File: src/rtl/mem_write_dmux.sv
// mem_write_dmux: registered write demultiplexer for the Hack memory map.
// Routes one CPU data-memory write per cycle to RAM or SCREEN through a
// one-entry holding stage. Writes at or above the keyboard address are
// consumed, dropped and reported through err_pulse / err_count.
//
// Optional feature macro: MEM_WRITE_DMUX_ERRCNT_EN
//   defined   : err_count is an 8-bit saturating illegal-write counter
//   undefined : no counter register, err_count tied to 0
//
// Ports:
//   clk, reset                      clock, async active-high reset
//   in_valid/in_ready               write request handshake
//   in_addr[14:0], in_data          Hack word address and write data
//   ram_valid/ram_ready             RAM sink handshake
//   ram_addr[13:0], ram_data        RAM write address/data
//   scr_valid/scr_ready             SCREEN sink handshake
//   scr_addr[12:0], scr_data        SCREEN offset address/data
//   err_pulse                       one-cycle pulse per dropped illegal write
//   err_count[7:0]                  saturating illegal-write count
module mem_write_dmux #(
    parameter int unsigned DATA_W      = 16,
    parameter int unsigned SCREEN_BASE = 16384,
    parameter int unsigned KBD_ADDR    = 24576
) (
    input  logic              clk,
    input  logic              reset,
    input  logic              in_valid,
    output logic              in_ready,
    input  logic [14:0]       in_addr,
    input  logic [DATA_W-1:0] in_data,
    output logic              ram_valid,
    input  logic              ram_ready,
    output logic [13:0]       ram_addr,
    output logic [DATA_W-1:0] ram_data,
    output logic              scr_valid,
    input  logic              scr_ready,
    output logic [12:0]       scr_addr,
    output logic [DATA_W-1:0] scr_data,
    output logic              err_pulse,
    output logic [7:0]        err_count
);

    localparam int unsigned ADDR_W = 15;
    localparam int unsigned RAM_AW = 14;
    localparam int unsigned SCR_AW = 13;
    localparam int unsigned CNT_W  = 8;

    typedef enum logic {S_IDLE = 1'b0, S_HOLD = 1'b1} state_t;
    typedef enum logic {T_RAM = 1'b0, T_SCR = 1'b1} target_t;

    state_t              r_state;
    state_t              w_state_nxt;
    target_t             r_target;
    logic [RAM_AW-1:0]   r_ram_addr;
    logic [SCR_AW-1:0]   r_scr_addr;
    logic [DATA_W-1:0]   r_data;
    logic                r_err_pulse;

    logic w_sel_ready;
    logic w_drain;
    logic w_in_ready;
    logic w_accept;
    logic w_illegal;
    logic w_is_scr;
    logic w_load;
    logic w_err;

    // Handshake and address decode; in_ready depends only on sink readies
    always_comb begin
        w_sel_ready = (r_target == T_SCR) ? scr_ready : ram_ready;
        w_drain     = (r_state == S_HOLD) && w_sel_ready;
        w_in_ready  = (r_state == S_IDLE) || w_sel_ready;
        w_accept    = in_valid && w_in_ready;
        w_illegal   = (in_addr >= ADDR_W'(KBD_ADDR));
        w_is_scr    = (in_addr >= ADDR_W'(SCREEN_BASE));
        w_load      = w_accept && !w_illegal;
        w_err       = w_accept && w_illegal;
    end

    // Next state: a legal accept (re)fills the holder, a bare drain empties it
    always_comb begin
        w_state_nxt = r_state;
        case (r_state)
            S_IDLE: begin
                if (w_load) w_state_nxt = S_HOLD;
            end
            S_HOLD: begin
                if (w_load)       w_state_nxt = S_HOLD;
                else if (w_drain) w_state_nxt = S_IDLE;
            end
            default: w_state_nxt = S_IDLE;
        endcase
    end

    // State register
    always_ff @(posedge clk or posedge reset) begin
        if (reset) r_state <= S_IDLE;
        else       r_state <= w_state_nxt;
    end

    // Holding register: loaded only on legal accepts, otherwise stable
    always_ff @(posedge clk or posedge reset) begin
        if (reset) begin
            r_target   <= T_RAM;
            r_ram_addr <= '0;
            r_scr_addr <= '0;
            r_data     <= '0;
        end else if (w_load) begin
            r_target   <= w_is_scr ? T_SCR : T_RAM;
            r_ram_addr <= in_addr[RAM_AW-1:0];
            r_scr_addr <= SCR_AW'(in_addr - ADDR_W'(SCREEN_BASE));
            r_data     <= in_data;
        end
    end

    // Error pulse for each consumed illegal write
    always_ff @(posedge clk or posedge reset) begin
        if (reset) r_err_pulse <= 1'b0;
        else       r_err_pulse <= w_err;
    end

`ifdef MEM_WRITE_DMUX_ERRCNT_EN
    logic [CNT_W-1:0] r_err_count;

    // Saturating illegal-write counter
    always_ff @(posedge clk or posedge reset) begin
        if (reset) begin
            r_err_count <= '0;
        end else if (w_err && (r_err_count != {CNT_W{1'b1}})) begin
            r_err_count <= r_err_count + CNT_W'(1);
        end
    end

    assign err_count = r_err_count;
`else
    assign err_count = CNT_W'(0);
`endif

    assign in_ready  = w_in_ready;
    assign ram_valid = (r_state == S_HOLD) && (r_target == T_RAM);
    assign scr_valid = (r_state == S_HOLD) && (r_target == T_SCR);
    assign ram_addr  = r_ram_addr;
    assign scr_addr  = r_scr_addr;
    assign ram_data  = r_data;
    assign scr_data  = r_data;
    assign err_pulse = r_err_pulse;

endmodule

File: config.mk
export PLATFORM = asap7
export DESIGN_NAME = mem_write_dmux
export DESIGN_NICKNAME = d
export VERILOG_FILES = /design/src/rtl/mem_write_dmux.sv
export SDC_FILE = /design/constraint.sdc
export NUM_CORES = 1
export LEC_CHECK = 0
export BUFFER_PORTS_ARGS = -buffer_cell BUFx2_ASAP7_75t_R
export CORE_MARGIN = 1
export CORE_UTILIZATION = 30
export CORNER = TC
export DETAILED_ROUTE_END_ITERATION = 12
export PLACE_DENSITY = 0.55
export SETUP_SLACK_MARGIN = 2.0
export SLEW_MARGIN = 40
export SYNTH_ARGS = -nofsm -noshare
export SYNTH_HDL_FRONTEND = slang
export SYNTH_SLANG_ARGS = --single-unit
File: constraint.sdc
# times in ps, capacitances in fF
create_clock -name clk -period 280 [get_ports clk]
set_input_delay 28 -clock clk [delete_from_list [all_inputs] [get_ports clk]]
set_output_delay 28 -clock clk [all_outputs]
set_load 1 [all_outputs]
==> results of run 1 <==
-- synthesized netlist by cell type (all sizes together) --
master     instances
NAND2              3
INV               38
AND2               1
TIELO              1
AO21               1
TIEHI              1
BUF               47
AND3               1
AOI22              1
OA21              30
OR3               30
DFFASRHQN         33
NOR2               3
OA211              2
-- worst max-delay path by stage --
stage                  start            to  cells past startpoint
floorplan           r_target  ram_addr[12]                      7
global placement    r_target  ram_data[14]                      4
detailed placement  r_target  ram_data[13]                      4
CTS                 r_target      in_ready                      5
global route         r_state      in_ready                      5
finish              r_target      in_ready                      5
-- per-stage QoR --
| step | utilization (%) | instances | worst slack (ps) | total power [uW] |
|---|---|---|---|---|
| after floorplan | - | 231 | 51.08 | 368.1 |
| after global placement | 40.03 | 352 | 37.60 | 424.4 |
| after detailed placement | 40.03 | 352 | 36.05 | 425.1 |
| after CTS | 41.32 | 364 | 5.240 | 506.0 |
| after global routing | 41.77 | 368 | 11.34 | 528.7 |
| final | 41.77 | 368 | 21.19 | 504.9 |
-- worst min-delay path: cells and delay by family --
kind	cells	cell delay (ps)
AO/OA/AOI/OAI	1	11
AND/OR/NAND/NOR	1	19
buffers and inverters	1	16
-- final cells by class --
type,instances,area [sq um]
multi-input combinational,72,6.969
timing repair buffer,111,8.296
tie,41,1.793
clock buffer,7,0.6124
tap,66,1.925
inverter,38,1.662
sequential,33,12.51
fill,474,47.06
-- per-layer routing --
layer | vias up | share of wire, %
M6 | 0 | 0
M1 | 734 | -
M4 | 54 | 14
M7 | - | 0
M3 | 138 | 40
M2 | 942 | 37
M5 | 0 | 8.1
-- power breakdown --
part | total [uW] | internal (uW) | switching [uW]
sequential | 194 | 182 | 12.1
combinational | 234 | 126 | 108
clock | 76.7 | 33.6 | 43.1
total | 505 | 341 | 163
-- kinds of logic (layout without fill, tap and decap cells) --
group / count (synthesis) / after routing / synth area share (%)
compound gates: 34 / 34 / 14.06
buf+inv: 85 / 156 / 22.02
flops: 33 / 33 / 49.85
other cells: 2 / 41 / 0.3486
simple gates: 38 / 38 / 13.71
-- timing repair --
item                       CTS  global route
setup endpoints to repair    1             1
hold endpoints to repair     2             1
resized for setup            1             1
setup buffers                3             3
hold buffers                 2             1
-- state kept, by name, summed over array words and instances, names as in the netlist --
signal and flops:
ram_data 16, scr_addr 9, err_pulse 1, ram_addr 5, r_state 1, r_target 1
-- cells in the final DEF (no fill, tap or decap) --
cell | Yosys | routed
BUFx2 | 39 | 107
INVx1 | 38 | 38
DFFASRHQNx1 | 33 | 33
TIEHIx1 | 1 | 33
OR3x1 | 30 | 30
OA21x2 | 30 | 30
BUFx3 | 4 | 9
TIELOx1 | 1 | 8
NAND2x1 | 3 | 3
OA211x2 | 2 | 2
NOR2x2 | 2 | 2
AOI22x1 | 1 | 1
AND2x2 | 1 | 1
AND3x1 | 1 | 1
AO21x1 | 1 | 1
NOR2x1 | 1 | 1
BUFx8 | 0 | 1
BUFx6f | 2 | 1
==> impl_metrics.env, run 1 <==
export IMPL_first_global_vias=1896
export IMPL_worstMarginPinSlew_ps=106.9
export IMPL_cts_sinks=33
export IMPL_portBuffers=98
export IMPL_drive_gt1_share_pct=50.66
export IMPL_vias=1868
export IMPL_antenna_left=0
export IMPL_grt_m4_usage_pct=3.788
export IMPL_seq_area_frac_synth_pct=49.85
export IMPL_maxSlewViolCount=0
export IMPL_grt_pass1_wl_microns=847
export IMPL_grtUsagem2_pct=10.91
export IMPL_powerDensity_nw_per_um2=14950
export IMPL_min_period_ps=258.8
export IMPL_numCtsBuffers=5
export IMPL_insertedDiodeCount=0
export IMPL_cp_required_ps=252
export IMPL_initial_utilization_pct=31.04
export IMPL_hold_depth=3
export IMPL_core_sq_um=80.83
export IMPL_drcViolationCount=0
export IMPL_fin_hold_ws_ps=7.233
export IMPL_cts_tree="built"
export IMPL_finalClockSkew_ps=3.716
export IMPL_grt_overflow=0
export IMPL_dieHeight_microns=11.15
export IMPL_start_kind="flop"
export IMPL_ios=107
export IMPL_wl_per_cell_microns=1.476
export IMPL_power_leakage_uw=0.02254
export IMPL_hold_violations=0
export IMPL_dpl_hpwl_microns=411.1
export IMPL_dr_wl_m4_microns=77
export IMPL_drt_iter0_drc=9
export IMPL_worstPathArrival_ps=231
export IMPL_r2r_end="ram_data[13]"
export IMPL_holdCritPathClass="input pin to flop"
export IMPL_dpl_cell_area_sq_um=32.35
export IMPL_synth_top_area_share_pct=49.85
export IMPL_rsz0062_at_grt="false"
export IMPL_grt_max_degree=34
export IMPL_min_delay_start="in_addr[14]"
export IMPL_critPathCaptureType="primary output"
export IMPL_final_cell_area_sq_um=33.77
export IMPL_drv_cap=0
export IMPL_critPathKind="flop to primary output"
export IMPL_nets=338
export IMPL_clock_root_buffer="BUFx2"
export IMPL_num_rows=33
export IMPL_clock_fmax_ghz=3.864
export IMPL_max_stage_delay_ps=72
export IMPL_crit_family="flip-flops"
export IMPL_wl_microns=543
export IMPL_crit_fanout=5
export IMPL_yosys_warnings=1
export IMPL_status="finished, final reports clean"
export IMPL_area_growth_pct=34.57
export IMPL_drtPass1Iterations=3
export IMPL_worst_path_buf_inv=3
export IMPL_vdd_drop_max_uv=2514
export IMPL_min_to="ram_addr[13]"
export IMPL_r2r_cells=4
export IMPL_crit_chain="NAND2x1, OA211x2, BUFx6f, INVx1, BUFx2"
export IMPL_place_congestion=0.5293
export IMPL_m3_usage_pct=9.243
export IMPL_dieArea_sq_um=124.2
export IMPL_wl_m2_microns=203
export IMPL_synth_top_area_cell="DFFASRHQNx1"
export IMPL_cts_max_path_buffers=2
export IMPL_syn_inst=192
export IMPL_ys_types=19
export IMPL_viasPerCell=5.076
export IMPL_syn_area_sq_um=25.09
export IMPL_r2r_start="r_target"
export IMPL_crit_path_top_delay_cell="DFFASRHQNx1"
export IMPL_die_w_microns=11.15
export IMPL_dr_wl_m3_microns=218
export IMPL_ff2ff_setup_slack_ps=37
export IMPL_synth_area_leaders="DFFASRHQNx1 (50%), OA21x2 (12%), BUFx2 (11%)"
export IMPL_grt_busiest_layer="M2"
export IMPL_setup_tns_ps=0
export IMPL_synth_seq_cells=33
export IMPL_grtUsageTotal_pct=5.369
export IMPL_cts_clk_slew_worst_paths_ps=28
export IMPL_clk_latency_ps=49
export IMPL_finalSetupViolCount=0
export IMPL_syn_avg_cell_area_sq_um=0.1307
export IMPL_min_period_over_period_pct=92.43
export IMPL_htree_levels=2
export IMPL_maxSlewHeadroom_pct=66.58
(Power assumes the default switching activity.)
==> run 2: changes to the inputs <==
--- a/config.mk
+++ b/config.mk
@@ -10,6 +10,7 @@
 export CORE_UTILIZATION = 30
 export CORNER = TC
 export DETAILED_ROUTE_END_ITERATION = 12
+export HOLD_SLACK_MARGIN = 12.0
 export PLACE_DENSITY = 0.55
 export SETUP_SLACK_MARGIN = 2.0
 export SLEW_MARGIN = 40
==> impl_metrics.env, run 2 (synthesis results as in run 1) <==
export IMPL_start_kind="flop"
export IMPL_vias=1968
export IMPL_crit_fanout=5
export IMPL_wl_microns=562
export IMPL_final_common_cell="BUFx2"
export IMPL_final_cell_mix="BUFx2 (131), INVx1 (38), DFFASRHQNx1 (33), TIEHIx1 (33)"
export IMPL_max_stage_delay_ps=72
export IMPL_crit_chain="NAND2x1, OA211x2, BUFx6f, INVx1, BUFx2"
export IMPL_nFillCells=475
export IMPL_area_growth_pct=41.55
export IMPL_htree_levels=2
export IMPL_dieHeight_microns=11.15
export IMPL_viasPerCell=5.020
export IMPL_nets=362
export IMPL_dpl_cell_area_sq_um=32.35
export IMPL_cts_tree="built"
export IMPL_initial_utilization_pct=31.04
export IMPL_insertedDiodeCount=0
export IMPL_portBuffers=98
export IMPL_critPathCaptureType="primary output"
export IMPL_holdCritPathClass="input pin to flop"
export IMPL_numCtsBuffers=5
export IMPL_dp_slack_ps=36.05
export IMPL_hold_violations=0
export IMPL_pwr_share_seq_pct=37.9
export IMPL_grt_max_degree=34
export IMPL_drive_gt1_share_pct=54.29
export IMPL_antenna_left=0
export IMPL_drt_iter0_drc=5
export IMPL_min_period_over_period_pct=92.25
export IMPL_clock_fmax_ghz=3.871
export IMPL_drv_cap=0
export IMPL_largest_reg_flops=16
export IMPL_worstPathArrival_ps=230
export IMPL_worstMarginPinSlew_ps=107.0
export IMPL_crit_path_top_delay_cell="DFFASRHQNx1"
export IMPL_first_global_vias=1920
export IMPL_crit_family="flip-flops"
export IMPL_clock_root_buffer="BUFx2"
export IMPL_setup_ws_ps=21.69
export IMPL_postLayoutCoreUtil_pct=43.94
export IMPL_cp_required_ps=252
export IMPL_maxSlewHeadroom_pct=66.57
export IMPL_cts_clk_slew_worst_paths_ps=30
export IMPL_ios=107
export IMPL_cts_max_path_buffers=2
export IMPL_wl_per_cell_microns=1.434
export IMPL_powerDensity_nw_per_um2=14420
export IMPL_drtPass1Iterations=3
export IMPL_dieArea_sq_um=124.2
export IMPL_p_sw_uw=165.6
export IMPL_min_period_ps=258.3
export IMPL_place_congestion=0.5293
export IMPL_critPathKind="flop to primary output"
export IMPL_regArea_sq_um=12.51
export IMPL_dpl_hpwl_microns=411.1
export IMPL_combPwrFrac_pct=47.1
export IMPL_cts_sinks=33
export IMPL_clk_latency_ps=49
export IMPL_finalSetupViolCount=0
export IMPL_drcViolationCount=0
export IMPL_setup_tns_ps=0
export IMPL_multi_input_area_sq_um=6.969
export IMPL_swShare_pct=32.34
export IMPL_worst_path_buf_inv=3
export IMPL_clockPowerShare_pct=15.0
export IMPL_status="finished, final reports clean"
export IMPL_vdd_drop_max_uv=2508
export IMPL_num_rows=33
export IMPL_grtUsageTotal_pct=5.415
export IMPL_finalClockSkew_ps=3.812
export IMPL_final_cell_area_sq_um=35.52
export IMPL_core_sq_um=80.83
export IMPL_maxSlewViolCount=0
export IMPL_ff2ff_setup_slack_ps=37
export IMPL_rsz0062_at_grt="false"
export IMPL_internal_power_uw=346.4
export IMPL_grt_overflow=0
export IMPL_die_w_microns=11.15
export IMPL_fin_hold_ws_ps=15.16
export IMPL_grt_pass1_wl_microns=856
export IMPL_power_leakage_uw=0.02418
-- run 2: timing repair --
action	4_1_cts	5_1_grt
gates resized for setup	1	1
hold endpoints to repair	36	20
endpoints found under the setup margin	1	1
hold buffers	7	20
setup buffers	3	3
-- run 2: power by group through the flow --
stage / combinational, uW / sequential, uW / clock, uW
2_1_floorplan: 170 / 198 / 0
3_3_place_gp: 226 / 199 / 0
3_5_place_dp: 226 / 199 / 0
4_1_cts: 235 / 194 / 78.9
5_1_grt: 257 / 195 / 83.8
6_report: 241 / 194 / 76.9
-- run 2: cell type report --
class | count | share of cell area [%]
flip-flops and latches | 33 | 35.22
repair buffers | 135 | 28.28
multi-input cells | 72 | 19.62
well taps | 66 | 5.419
tie cells | 41 | 5.049
inverters | 38 | 4.680
clock buffers | 7 | 1.724
-- run 2: layer usage --
layer  vias to the layer above  routed length [microns]  GRT usage [%]
M3                         142                      232          9.419
M1                         782                        -              -
M5                           0                       45          2.782
M4                          54                       78          3.723
M2                         990                      206          11.03
M7                           -                        0              0
M6                           0                        0              0
-- run 2: final timing paths --
kind | from | cells past startpoint | end
setup / recovery | r_target | 5 | in_ready
hold / removal | in_addr[4] | 3 | scr_addr[4]
setup reg to reg | r_target | 4 | ram_data[13]
hold reg to reg | scr_addr[8] | 2 | scr_addr[8]
max in group asynchronous | reset | 4 | ram_data[13]
min in group asynchronous | reset | 4 | r_target
-- run 2: per-stage QoR --
| stage | instances | power, uW |
|---|---|---|
| floorplan | 231 | 368.1 |
| global placement | 352 | 424.4 |
| detailed placement | 352 | 425.1 |
| CTS | 369 | 508.2 |
| global route | 392 | 535.9 |
| finish | 392 | 512.1 |
-- run 2: worst register-to-register path: stages, from the launching register on --
cell and delay [ps]:
DFFASRHQNx1 70, NAND2x1 12, OA211x2 46, NOR2x2 55
OA21x2 43
==> run 3: changes to the inputs <==
--- a/config.mk
+++ b/config.mk
@@ -7,11 +7,11 @@
 export LEC_CHECK = 0
 export BUFFER_PORTS_ARGS = -buffer_cell BUFx2_ASAP7_75t_R
 export CORE_MARGIN = 1
-export CORE_UTILIZATION = 30
+export CORE_UTILIZATION = 42
 export CORNER = TC
 export DETAILED_ROUTE_END_ITERATION = 12
 export HOLD_SLACK_MARGIN = 12.0
-export PLACE_DENSITY = 0.55
+export PLACE_DENSITY = 0.75
 export SETUP_SLACK_MARGIN = 2.0
 export SLEW_MARGIN = 40
 export SYNTH_ARGS = -nofsm -noshare
==> constraint.sdc (replaced) <==
# times in ps, capacitances in fF
create_clock -name clk -period 230 [get_ports clk]
set_input_delay 23 -clock clk [delete_from_list [all_inputs] [get_ports clk]]
set_output_delay 23 -clock clk [all_outputs]
set_load 1 [all_outputs]
==> impl_metrics.env, run 3 (synthesis results as in run 1) <==
export IMPL_nets=375
export IMPL_final_cell_mix="BUFx2 (137), INVx1 (37), DFFASRHQNx1 (33), TIEHIx1 (33)"
export IMPL_r2r_cells=6
export IMPL_setup_tns_ps=-175.8
export IMPL_dr_wl_m4_microns=72
export IMPL_final_common_cell="BUFx2"
export IMPL_crit_fanout=3
export IMPL_grt_max_degree=34
export IMPL_start_kind="flop"
export IMPL_dp_cells=347
export IMPL_dp_slack_ps=7.237
export IMPL_internal_power_uw=449.6
export IMPL_failed_checks="setup timing"
export IMPL_ios=107
export IMPL_grtUsageTotal_pct=7.549
export IMPL_numCtsBuffers=5
export IMPL_vdd_drop_max_uv=3431
export IMPL_clock_root_buffer="BUFx2"
export IMPL_swShare_pct=32.22
export IMPL_fin_hold_ws_ps=14.03
export IMPL_drt_iter0_drc=27
export IMPL_wl_per_cell_microns=1.457
export IMPL_cts_max_path_buffers=2
export IMPL_pwr_share_seq_pct=35.6
export IMPL_finalClockSkew_ps=4.818
export IMPL_hold_violations=0
export IMPL_initial_utilization_pct=43.28
export IMPL_drcViolationCount=0
export IMPL_drv_cap=0
export IMPL_largest_reg_flops=16
export IMPL_clock_fmax_ghz=4.172
export IMPL_r2r_end="scr_addr[9]"
export IMPL_htree_levels=2
export IMPL_critPathKind="flop to primary output"
export IMPL_p_sw_uw=213.7
export IMPL_wl_m2_microns=194
export IMPL_min_to="r_state"
export IMPL_fin_cells=396
export IMPL_dr_wl_m3_microns=262
export IMPL_drtPass1Iterations=2
export IMPL_nFillCells=312
export IMPL_finalSetupViolCount=30
export IMPL_dpl_hpwl_microns=410
export IMPL_portBuffers=98
export IMPL_power_leakage_uw=0.02650
export IMPL_hold_depth=4
export IMPL_worstPathArrival_ps=217
export IMPL_grt_pass1_wl_microns=921
export IMPL_maxSlewViolCount=0
export IMPL_critPathCaptureType="primary output"
export IMPL_num_rows=28
export IMPL_drive_gt1_share_pct=56.47
export IMPL_worstMarginPinSlew_ps=98.56
export IMPL_cts_tree="built"
export IMPL_vias=2148
export IMPL_combPwrFrac_pct=46.3
export IMPL_cts_sinks=33
export IMPL_core_sq_um=57.97
export IMPL_holdCritPathClass="input pin to flop"
export IMPL_insertedDiodeCount=0
export IMPL_r2r_start="r_target"
export IMPL_cts_clk_slew_worst_paths_ps=33
export IMPL_rsz0062_at_grt="true"
export IMPL_clk_latency_ps=51
export IMPL_area_growth_pct=46.95
export IMPL_maxSlewHeadroom_pct=69.20
export IMPL_dpl_cell_area_sq_um=32.67
export IMPL_place_congestion=0.5131
export IMPL_cp_required_ps=207
export IMPL_min_period_ps=239.7
export IMPL_die_w_microns=9.729
export IMPL_dieHeight_microns=9.729
export IMPL_status="finished with violations"
export IMPL_powerDensity_nw_per_um2=17990
export IMPL_viasPerCell=5.424
export IMPL_clockPowerShare_pct=18.1
export IMPL_first_global_vias=2139
export IMPL_min_period_over_period_pct=104.2
export IMPL_ff2ff_setup_slack_ps=-9
export IMPL_antenna_left=0
export IMPL_final_cell_area_sq_um=36.87
export IMPL_dieArea_sq_um=94.65
export IMPL_grt_overflow=0
export IMPL_wl_microns=577
export IMPL_min_delay_start="in_addr[13]"
export IMPL_setup_ws_ps=-9.694
==> run 3: power groups by stage <==
stage | registers, uW | logic [uW] | clock network, uW
floorplan | 241 | 207 | 0
global placement | 241 | 283 | 0
detailed placement | 242 | 285 | 0
CTS | 236 | 311 | 121
global route | 238 | 324 | 126
finish | 236 | 307 | 120
==> run 3: how the worst max path moves through the flow <==
stage	cells after the start	endpoint	from	slack, ps
finish	5	in_ready	r_target	-10
global route	5	in_ready	r_target	-17
CTS	5	in_ready	r_target	-10
detailed placement	5	ram_data[10]	r_target	7
global placement	5	ram_data[6]	r_target	11
floorplan	7	ram_addr[12]	r_target	1
==> run 3: routing by layer <==
metal  vias to the layer above  track usage [%]  share of wire, %
M1                         809                -                 -
M3                         180            14.53                45
M2                        1100            14.17                34
M6                           0                0                 0
M7                           -                0                 0
M4                          57            4.302                12
M5                           2            4.222               8.3
==> run 3: cell type report <==
| cell class | instances | area (sq um) | share of cell area (%) |
|---|---|---|---|
| tap | 56 | 1.633 | 4.429 |
| clock buffer | 7 | 0.7727 | 2.096 |
| sequential | 33 | 12.51 | 33.93 |
| inverter | 38 | 1.677 | 4.547 |
| multi-input combinational | 72 | 7.028 | 19.06 |
| timing repair buffer | 148 | 11.37 | 30.84 |
| clock inverter | 1 | 0.08748 | 0.2372 |
| tie | 41 | 1.793 | 4.864 |
==> run 3: per-stage QoR <==
stage / total power [uW] / util, %
4_1_cts: 668.9 / 63.71
5_1_grt: 687.8 / 63.61
3_3_place_gp: 523.5 / 56.36
3_5_place_dp: 526.5 / 56.36
2_1_floorplan: 448.1 / -
6_report: 663.3 / 63.61
==> run 3: what timing repair did <==
item	CTS	global route
endpoints found under the setup margin	26	33
gates resized for setup	13	0
cloned	2	0
hold endpoints to repair	65	0
pin swaps	2	1
hold buffers	36	0
setup buffers	3	1
==> run 3: critical path, cell delays in order, from the launching register on <==
cell and delay (ps):
DFFASRHQNx1 72, NAND2x1 13, OA211x2 40, BUFx6f 20, INVx2 6, BUFx3 15
